## src/rtl/tpu_scheduler.sv

```systemverilog
// tpu_scheduler: accepts TPU commands from two requesters with round-robin
// arbitration, queues them in a small FIFO and issues them one at a time to
// the TPU. Each issue is a single-cycle execute strobe, after which the
// scheduler waits for the TPU busy flag to fall.
//
// State    | meaning
// ---------+-----------------------------------------------------------
// S_IDLE   | no command in flight; pop and strobe when FIFO non-empty
//          | and TPU not busy
// S_ISSUED | strobe cycle; TPU samples execute at the end of this cycle
// S_SETTLE | one cycle for the TPU to raise busy; opcodes it ignores
//          | never do, so fall back to S_IDLE instead of hanging
// S_WAIT   | TPU busy; hold until it drops
module tpu_scheduler #(
  parameter int FIFO_DEPTH = 4,
  parameter int CMD_WIDTH  = 48,
  localparam int AW        = $clog2(FIFO_DEPTH)
) (
  input  logic                 i_clk,
  input  logic                 i_reset,
  input  logic                 i_req0_valid,
  input  logic [CMD_WIDTH-1:0] i_req0_command,
  output logic                 o_req0_ready,
  input  logic                 i_req1_valid,
  input  logic [CMD_WIDTH-1:0] i_req1_command,
  output logic                 o_req1_ready,
  output logic                 o_tpu_execute,
  output logic [CMD_WIDTH-1:0] o_tpu_command,
  input  logic                 i_tpu_busy,
  output logic [AW:0]          o_fifo_level,
  output logic                 o_idle,
  output logic [15:0]          o_issued_count
);

  typedef enum logic [1:0] {S_IDLE, S_ISSUED, S_SETTLE, S_WAIT} state_t;

  localparam logic [AW:0] LEVEL_FULL = (AW+1)'(FIFO_DEPTH);

  state_t               r_state;
  logic [CMD_WIDTH-1:0] r_mem [FIFO_DEPTH];
  logic [AW-1:0]        r_wr_ptr;
  logic [AW-1:0]        r_rd_ptr;
  logic [AW:0]          r_level;
  logic                 r_last_grant;
  logic                 r_tpu_execute;
  logic [CMD_WIDTH-1:0] r_tpu_command;
  logic [15:0]          r_issued_count;

  logic                 w_full;
  logic                 w_empty;
  logic                 w_grant0;
  logic                 w_grant1;
  logic                 w_push;
  logic                 w_pop;
  logic [CMD_WIDTH-1:0] w_push_cmd;

  assign w_full  = (r_level == LEVEL_FULL);
  assign w_empty = (r_level == '0);

  // Round-robin grant: a lone requester always wins; on a tie the one not
  // granted last time wins (r_last_grant resets to 1 so req0 wins first).
  always_comb begin
    w_grant0 = 1'b0;
    w_grant1 = 1'b0;
    if (i_req0_valid && i_req1_valid) begin
      w_grant0 = r_last_grant;
      w_grant1 = !r_last_grant;
    end else begin
      w_grant0 = i_req0_valid;
      w_grant1 = i_req1_valid;
    end
  end

  assign o_req0_ready = w_grant0 && !w_full;
  assign o_req1_ready = w_grant1 && !w_full;
  assign w_push       = (i_req0_valid && o_req0_ready) || (i_req1_valid && o_req1_ready);
  assign w_push_cmd   = w_grant1 ? i_req1_command : i_req0_command;
  // Pop only from committed entries, so a push is never issuable in its own cycle.
  assign w_pop        = (r_state == S_IDLE) && !w_empty && !i_tpu_busy;

  // FIFO storage; contents need no reset because the level gates every read.
  always_ff @(posedge i_clk) begin
    if (w_push) r_mem[r_wr_ptr] <= w_push_cmd;
  end

  // FIFO pointers, fill level and the arbiter's last-granted requester.
  always_ff @(posedge i_clk or negedge i_reset) begin
    if (!i_reset) begin
      r_wr_ptr     <= '0;
      r_rd_ptr     <= '0;
      r_level      <= '0;
      r_last_grant <= 1'b1;
    end else begin
      if (w_push) begin
        r_wr_ptr     <= r_wr_ptr + AW'(1);
        r_last_grant <= w_grant1;
      end
      if (w_pop) r_rd_ptr <= r_rd_ptr + AW'(1);
      case ({w_push, w_pop})
        2'b10:   r_level <= r_level + (AW+1)'(1);
        2'b01:   r_level <= r_level - (AW+1)'(1);
        default: r_level <= r_level;
      endcase
    end
  end

  // Issue FSM with registered strobe, command and issue counter.
  always_ff @(posedge i_clk or negedge i_reset) begin
    if (!i_reset) begin
      r_state        <= S_IDLE;
      r_tpu_execute  <= 1'b0;
      r_tpu_command  <= '0;
      r_issued_count <= '0;
    end else begin
      case (r_state)
        S_IDLE: begin
          r_tpu_execute <= 1'b0;
          if (w_pop) begin
            r_tpu_command  <= r_mem[r_rd_ptr];
            r_tpu_execute  <= 1'b1;
            r_issued_count <= r_issued_count + 16'd1;
            r_state        <= S_ISSUED;
          end
        end
        S_ISSUED: begin
          r_tpu_execute <= 1'b0;
          r_state       <= S_SETTLE;
        end
        S_SETTLE: begin
          r_tpu_execute <= 1'b0;
          r_state       <= i_tpu_busy ? S_WAIT : S_IDLE;
        end
        S_WAIT: begin
          r_tpu_execute <= 1'b0;
          if (!i_tpu_busy) r_state <= S_IDLE;
        end
        default: begin
          r_tpu_execute <= 1'b0;
          r_state       <= S_IDLE;
        end
      endcase
    end
  end

  assign o_tpu_execute  = r_tpu_execute;
  assign o_tpu_command  = r_tpu_command;
  assign o_issued_count = r_issued_count;
  assign o_fifo_level   = r_level;
  assign o_idle         = (r_state == S_IDLE) && w_empty && !i_tpu_busy;

endmodule

```

## config.mk

```make
export PLATFORM = asap7
export DESIGN_NAME = tpu_scheduler
export DESIGN_NICKNAME = d
export VERILOG_FILES = /design/src/rtl/tpu_scheduler.sv
export SDC_FILE = /design/constraint.sdc
export NUM_CORES = 1
export LEC_CHECK = 0
export ABC_AREA = 1
export BUFFER_PORTS_ARGS = -buffer_cell BUFx2_ASAP7_75t_R
export CAP_MARGIN = 15
export CORE_MARGIN = 3
export CORE_UTILIZATION = 61
export CORNER = WC
export CTS_BUF_LIST = BUFx4_ASAP7_75t_R
export CTS_CLUSTER_SIZE = 8
export DETAILED_ROUTE_END_ITERATION = 16
export GPL_TIMING_DRIVEN = 0
export PLACE_DENSITY = 0.93
export RECOVER_POWER = 50
export SLEW_MARGIN = 20
export SYNTH_ARGS = -nofsm -noshare
export SYNTH_HDL_FRONTEND = slang
export SYNTH_SLANG_ARGS = --single-unit
```

## constraint.sdc

```tcl
# times in ps, capacitances in fF
create_clock -name i_clk -period 469 [get_ports i_clk]
set_input_delay 23.45 -clock i_clk [delete_from_list [all_inputs] [get_ports i_clk]]
set_output_delay 23.45 -clock i_clk [all_outputs]
set_load 2 [all_outputs]
```

Yosys cells after proc, flatten, opt, wreduce, memory -nomap -nowiden --
Memory sizes are Yosys's and may differ from the RTL's. A register that Yosys moved wholly into a read port is not among the register bits. Index checks and enable logic that the tools add are counted. Widths: inputs -> output; s select.
Word-level totals: output and inout port bits 71, input bits 101, memories kept 1, register bits 27, RAM bits 192, word-level logic and storage cells 54
Cells by class: muxes and demuxes 12, equal/unequal tests 8, add/sub/neg operators 5, reductions and logical operators 21
Memory list:
- r_mem | depth 4, bits a word 48, read ports 1, clocked after memory_dff 1, wr ports 1, line 40 | logic [CMD_WIDTH-1:0] r_mem [FIFO_DEPTH];
Operator list (count):
- $mux 48 | 1
- $add 16x1->16 const B | 1
- $logic_and 1x1->1 | 9
- $pmux 2 s4 | 1
- $eq 2x2->1 const B | 3
- $mux 2 | 3
- $pmux 3 s2 | 1
- $logic_not 1->1 | 5
- $mux 1 | 5
- $add 2x1->2 const B | 2
- $eq 2x1->1 const B | 2
- $ne 2x2->1 const B | 2
- $reduce_and 2->1 | 2
- $add 3x1->3 const B | 1
- $eq 3x3->1 const B | 1
- $logic_not 3->1 | 1
- $reduce_or 3->1 | 1
- $sub 3x1->3 const B | 1
- $logic_not 2->1 | 1
- $pmux 1 s2 | 1
- $reduce_bool 2->1 | 1
- $logic_or 1x1->1 | 1

Logic depth before layout (Yosys ltp) --
Gate-level depths: netlist of run 1.
depth in word-level cells 7, mapped depth 9, mapped depth without buffers 8

Worst setup path before layout of run 1 --
Ideal clock, no wire load.
path type register -> register, start register r_level[1] (netlist: o_fifo_level[1]), end memory r_mem[1][40], buffers on the path 2, stages on the path, launching flop included 8, arrival 423.2 ps, required time 440.9 ps, setup slack 17.8 ps, path through DFFASRHQNx1 -> AND3x4 -> AOI21x1 -> NAND2x2 -> NOR2x2 -> BUFx12f -> BUFx12f -> AO21x2
Between the ends: word-level cells in the longest chain between the ends 7, elaborated cells on any way between the ends 9, classes of those cells eq/ne (1); mux (2); reduce/logical (6)
RTL lines:
- from (decl) | line 43 | logic [AW:0] r_level;
- from (signal assigned) | line 100 | 2'b10: r_level <= r_level + (AW+1)'(1);
- from (signal assigned) | line 101 | 2'b01: r_level <= r_level - (AW+1)'(1);
- from (signal assigned) | line 102 | default: r_level <= r_level;
- $eq 3x3->1 * | line 57 | assign w_full = (r_level == LEVEL_FULL);
- $logic_not 1->1 * | line 74, 75
- $logic_and 1x1->1, on equally long branches | line 74, 75
- $logic_and 1x1->1 | line 76 | assign w_push = (i_req0_valid && o_req0_ready) || (i_req1_valid && o_req1_ready);
- $logic_or 1x1->1 * | line 76
- $mux 1 * | line 83 | if (w_push) r_mem[r_wr_ptr] <= w_push_cmd;
- $mux 1 (not written as such) * | line 83
- to (decl) | line 40
Every way passes the cells marked *; elsewhere a longest branch is shown, timed or not.

Worst setup path in the final report of run 1 --
start register r_level[2] (netlist: o_fifo_level[2]), end memory r_mem[3][37]
The elaborated chain is that of the path after synthesis.

==> metrics, run 1 <==
multi-input logic area=87.55 µm²; fin crit share=1.016; worst setup margin=-7.683 ps; R2R Setup Slk=-8 ps; fin cells=roughly 2200; WL M4=about 900 µm; Setup-failing EPs final=78; clock skew=about 14 ps; Worst Setup End Kind=flop; core area=roughly 310 µm²; RePlAce Congestion=slightly below 0.6; TritonCTS buffer count=45; cell mode on critical path=BUFx12f; wl on M2=~1600 µm; hold crit path type=in2reg; final slew viol count=0; root buffer cell=BUFx4; cell taking the most area after synthesis=DFFHQNx1; initial DRC count=422; Worst Hold End=r_mem[0][37]$_DFFE_PP_; Die Wd=around 24 µm; Critical Path RT=587 ps; IO Pins=around 170; critical setup path kind=reg2reg; DRC=0; layout cell share with drive strength beyond 1=0.4330; initial core utilization=0.6271; Max-Cap Viols=0; synthesized area=roughly 190 µm²; # rows=between 60 and 70; Die ar.=between 500 and 600 µm²; failing checks=negative setup slack; top cell type's share of synthesized area=0.2926; Post-Layout Inst Area=around 240 µm²; Largest delay share family, worst path=simple AND/OR/NAND/NOR gates; DR vias=between 15000 and 20000; register area=roughly 84 µm²; status=finished, violations left; Worst-Skew Late Latency=~140 ps; clk sinks=267; Peak VDD IR=approximately 6400 µV; dpl cells=approximately 1800; ANT cells=0; worst-case clock buffer depth=3; FILL cells=1119; Slew @ Worst Pin=about 240 ps; Area Overhead vs Synth=26.56%; final hold violation count=0; top cells by area, synth=DFFHQNx1 (29%), DFFASRHQNx1 (15%), AO21x1 (12%), OAI21x1 (7.3%), NOR2x1 (6.4%); Clock transition at path regs=around 32 ps; DR WL M3=2876 µm; cell leakage power=between 2 and 3 µW; gr usage total=0.1178; yosys warns=1; Slowest-stage cell, CP=DFFASRHQNx1; vias in the first global route=about 15000; worst setup path start=o_fifo_level[2]$_DFFE_PN0P_; Detail Route Antenna Nets=0; worst hold stages=6; Startpoint Class=flop; H-tree Lvls=2; depth of the most critical reg-to-reg path=8; RSZ-0062 raised after global routing=yes; cells after synthesis=approximately 1500; CTS tree=built; die span in y=23.71 µm; post-synth cell types=31; Power Density=13340 nW/µm²; Placement Cell Area=roughly 210 µm²; Async SR Flop Fraction=0.2809; Total Nets Final=2175; hold_ws=between 2 and 3 ps; Buffers on Ports=~170; Worst Min Path Start=i_req0_command[37]; Critical Path AT=between 500 and 600 ps; crit-path max cell delay=around 110 ps; sequential share of the synthesized area=0.4412; WL/cell=~2.6 µm; syn avg cell area=0.1306 µm²; CP bufs+invs=3; most numerous cell in the Yosys netlist=AO21x1; Routed WL=between 5000 and 6000 µm; ordered cell list for the critical path=INVx2 -> AND3x4 -> AOI21x1 -> NAND2x2 -> NOR2x2 -> BUFx12f -> BUFx12f -> AO21x2; Reg2Reg Capture Point=r_mem[3][37]$_DFFE_PP_; Slew headroom=0.2653; global-route wire length before repair=about 8400 µm; FF+latch count, synth=267; minimum clock period=between 400 and 500 ps; Post-synth top flop=DFFHQNx1; pin count of the biggest net entering global routing=31; RR Startpoint=o_fifo_level[2]$_DFFE_PN0P_; total gr overflow=0; Max Clk Rate=2098 MHz; Vias/cell=about 7.3; hpwl dp=~3500 µm; Post-synth top cells=AO21x1 (266), INVx1 (194), DFFHQNx1 (192), NOR2x1 (139), OAI21x1 (119); critical path peak fanout=10; iteration count of the initial detailed-routing pass=4
==> state kept, by name (all words and copies together) (netlist names), 2 cells and up <==
register	count
o_fifo_level	3
o_issued_count	16
o_tpu_command	48
r_mem	192
r_rd_ptr	2
r_state	2
r_wr_ptr	2
==> stage by stage <==
step,setup TNS [ps],worst slack (ps),power (µW),util
floorplan,0,17.77,2423,-
CTS,0,0.009937,3146,0.7899
detailed placement,-4604,-36.41,2701,0.6929
global placement,-2899,-23.28,2671,0.6907
global route,-394.9,-9.313,3308,0.7936
finish,-227.3,-7.683,3229,0.7936
==> layout make-up <==
cell class	count	area share
multi-input cells	900	0.3616
flip-flops and latches	267	0.3486
repair buffers	488	0.1475
plain buffers	101	0.04558
inverters	196	0.03552
clock buffers	67	0.02824
well taps	128	0.01541
tie cells	75	0.01355
clock inverters	17	0.004034
==> worst reg2reg max path: stages, from the launching register on <==
cell and delay [ps]:
DFFASRHQNx1 107, INVx2 32, AND3x4 50, AOI21x1 52, NAND2x2 39, NOR2x2 56, BUFx12f 51, BUFx12f 29
AO21x2 35
==> placed cells by master (no fill, tap or decap), types with 3 or more instances in the layout <==
cell type / n
BUFx2: 540
AO21x1: 266
INVx1: 195
DFFHQNx1: 192
NOR2x1: 139
OAI21x1: 119
OA21x2: 106
NAND2x1: 105
AO21x2: 80
DFFASRHQNx1: 75
TIEHIx1: 75
BUFx4: 68
AND2x2: 28
BUFx6f: 19
INVx2: 18
XOR2x2: 16
BUFx3: 11
BUFx12f: 10
BUFx4f: 8
AND3x1: 7
AOI21x1: 7
NAND3x1: 6
NOR3x1: 4
OR2x2: 4
OR3x1: 4
NOR2x2: 3
==> power by group <==
group / internal (µW) / total, µW / switching (µW) / leakage, µW
Sequential: 982 / 1140 / 157 / 0.757
Clock: 205 / 406 / 201 / 0.122
Combinational: 827 / 1680 / 855 / 1.85
==> worst max path at each step <==
stage                                     to  cells after the start
4_1_cts               r_mem[3][34]$_DFFE_PP_                      9
5_1_grt               r_mem[1][28]$_DFFE_PP_                      9
3_3_place_gp          r_mem[1][10]$_DFFE_PP_                      7
6_report              r_mem[3][37]$_DFFE_PP_                      8
3_5_place_dp   o_tpu_command[13]$_DFFE_PN0P_                      6
2_1_floorplan         r_mem[1][40]$_DFFE_PP_                      7
==> what timing repair did <==
item | CTS | global route
gates cloned | 0 | 3
setup buffers | 6 | 9
pin swaps | 2 | 71
hold endpoints to repair | 271 | 11
hold buffers | 290 | 7
gates resized for setup | 9 | 10
endpoints found under the setup margin | 221 | 225
==> cells by family after synthesis <==
group                  share of synthesized area
flip-flops                                0.4412
buffers and inverters                     0.1010
AO/OA/AOI/OAI                             0.2992
other                                  0.0002286
XOR/XNOR                                 0.01341
AND/OR/NAND/NOR                           0.1450
==> layer usage <==
metal  up-vias  part of all wire  global-route usage
M7           -           0.00052           0.0005000
M2        8507              0.27              0.2222
M1        5881                 -                   -
M4         327              0.16             0.04183
M5           6             0.070             0.05304
M6           2           0.00035           0.0001088
M3        1677              0.50              0.2540
Note: power is estimated with default switching activity, not from simulation.
==> inputs of run 2 (changes only) <==
ABC_AREA = not set   (was 1)
CORE_UTILIZATION = 60   (was 61)
HOLD_SLACK_MARGIN = 15.0   (was not set)
PLACE_DENSITY = 0.92   (was 0.93)
==> run 2 against run 1 <==
The flow still finishes with violations (negative setup slack). Clock-buffer cell count up 4. Clock power is essentially flat. Power is 2.4% higher. Setup slack better by 6.9 ps. Largest cell class unchanged. Largest power group unchanged.
==> metrics, run 2 <==
Critical Path RT=between 500 and 600 ps; pin count of the biggest net entering global routing=29; final hold violation count=0; minimum clock period=between 400 and 500 ps; worst-case clock buffer depth=3; sequential share of the synthesized area=0.4513; core area=304.2 µm²; CTS tree=built; worst setup margin=-0.7664 ps; M3 Resource Use GR=0.2312; top cell type's share of synthesized area=0.2993; # rows=64; Post-synth top flop=DFFHQNx1; Vias/cell=7.615; post-synth cell types=29; FILL cells=about 1300; Startpoint Class=flop; hold crit path type=in2reg; TritonCTS buffer count=45; syn avg cell area=between 0.1 and 0.15 µm²; H-tree Lvls=2; Die Wd=roughly 24 µm; fin crit share=1.002; Setup-failing EPs final=2; top cells by area, synth=DFFHQNx1 (30%), DFFASRHQNx1 (15%), OA21x2 (15%), NAND2x1 (9.4%), AO21x1 (6.8%); M4 Use GR=0.04918; Setup TNS=-0.8204 ps; Worst Setup End Kind=flop; Max-Cap Viols=0; cells after synthesis=1431; Area Overhead vs Synth=22.07%; critical path peak fanout=10; FF+latch count, synth=about 270; Pwr Total=between 3000 and 4000 µW; global-route wire length before repair=around 8000 µm; ordered cell list for the critical path=BUFx3 -> AND2x2 -> AO221x1 -> BUFx2 -> BUFx2 -> BUFx2 -> OA21x2; cell taking the most area after synthesis=DFFHQNx1; cell leakage power=between 2 and 2.5 µW; Total Nets Final=between 2000 and 2500; Max Clk Rate=about 2100 MHz; gr usage total=0.1117; Post-synth top cells=OA21x2 (268), NAND2x1 (201), DFFHQNx1 (192), INVx1 (192), AO21x1 (146); Clock transition at path regs=around 28 ps; Slowest-stage cell, CP=DFFASRHQNx1; Worst-Skew Late Latency=approximately 140 ps; cell mode on critical path=BUFx2; Peak VDD IR=~6000 µV; synthesized area=approximately 190 µm²; Power Density=14490 nW/µm²; max FFs per register=about 190; Async SR Flop Fraction=0.2809; Die ar.=~560 µm²; Routed WL=5450 µm; commonest non-fill, non-tap cells in the layout=BUFx2 (446), OA21x2 (268), NAND2x1 (201); most numerous cell in the Yosys netlist=OA21x2; Setup WS pre-CTS=-3.573 ps; IO Pins=between 150 and 200; final slew viol count=0; multi-input logic area=between 80 and 90 µm²; RePlAce Congestion=0.5777; clk sinks=267; status=finished, violations left; M2 GRT Util=0.2272; hpwl dp=between 3000 and 4000 µm; ANT cells=0; Largest delay share family, worst path=buffers and inverters; most common cell after layout, fill and taps aside=BUFx2; clock skew=9.711 ps; initial core utilization=0.6149; iteration count of the initial detailed-routing pass=4; Slew headroom=0.3448; DR vias=approximately 16000; yosys warns=1; critical setup path kind=reg2reg; vias in the first global route=~14000; total gr overflow=0; root buffer cell=BUFx4; initial DRC count=approximately 400; CP bufs+invs=4; most flop-heavy register=r_mem; crit-path max cell delay=about 100 ps; WL/cell=approximately 2.6 µm; Buffers on Ports=170; layout cell share with drive strength beyond 1=0.4892; Critical Path AT=between 500 and 600 ps; register area=84.42 µm²; Slew @ Worst Pin=209.6 ps; Detail Route Antenna Nets=0; failing checks=negative setup slack; die span in y=~24 µm; GR peak layer=M3; DRC=0
run 2: cells by family after synthesis:
group | Yosys count | share of synthesized area
AO/OA/AOI/OAI | 543 | 0.2998
buffers and inverters | 314 | 0.09532
other | 1 | 0.0002338
flip-flops | 267 | 0.4513
XOR/XNOR | 20 | 0.01746
AND/OR/NAND/NOR | 286 | 0.1359
run 2: final cells by class:
cell class              instances  area share
plain buffers                 119     0.04195
clock buffers                  71     0.03173
clock inverters                 9    0.002363
inverters                     193     0.03710
multi-input cells             849      0.3712
flip-flops and latches        267      0.3697
well taps                     128     0.01635
tie cells                      75     0.01437
repair buffers                359      0.1152
run 2: where the power goes:
group,internal [µW],switching [µW],total [µW],leakage (µW)
registers,1020,148,1170,0.806
logic,888,841,1730,1.47
clock network,214,191,405,0.124
total,2130,1180,3310,2.40
run 2: per-stage QoR:
stage	cell area, µm²	util	cells	hold slack (ps)
after floorplan	190.3	-	1505	-19.39
after global placement	206.4	0.6786	1803	75.21
after detailed placement	207.1	0.6808	1805	41.40
after global routing	228.3	0.7506	2070	15.64
after CTS	227.4	0.7476	2055	15.05
final	228.3	0.7506	2070	19.93
run 2: worst paths after layout:
check,from,to,slack (ps),depth (start not counted)
setup / recovery,o_fifo_level[1]$_DFFE_PN0P_,r_mem[0][39]$_DFFE_PP_,-0.8,7
max in group asynchronous,i_reset,o_tpu_command[44]$_DFFE_PN0P_,97,8
setup reg to reg,o_fifo_level[1]$_DFFE_PN0P_,r_mem[0][39]$_DFFE_PP_,-0.8,7
hold reg to reg,r_state[0]$_DFFE_PN0P_,r_state[1]$_DFFE_PN0P_,84,1
hold / removal,i_req1_command[6],r_mem[2][6]$_DFFE_PP_,20,5
min in group asynchronous,i_reset,o_issued_count[14]$_DFFE_PN0P_,37,6
run 2: what timing repair did:
| item | CTS | global route |
|---|---|---|
| setup endpoints to repair | 24 | 40 |
| pin swaps | 0 | 1 |
| hold endpoints to repair | 284 | 21 |
| setup buffers | 4 | 7 |
| resized for setup | 4 | 11 |
| hold buffers | 168 | 8 |
run 2: worst register-to-register path: cells and delay by family (launching register included):
family                 cells  stage delay (ps)
AND/OR/NAND/NOR            1               36
flip-flops                 1               98
buffers and inverters      4              223
AO/OA/AOI/OAI              2               88
run 2: layer usage:
layer  vias up  wire (µm)
M2        8306       1588
M1        5673          -
M5          10        249
M3        1537       2649
M4         236        957
M6           2          5
M7           -          0
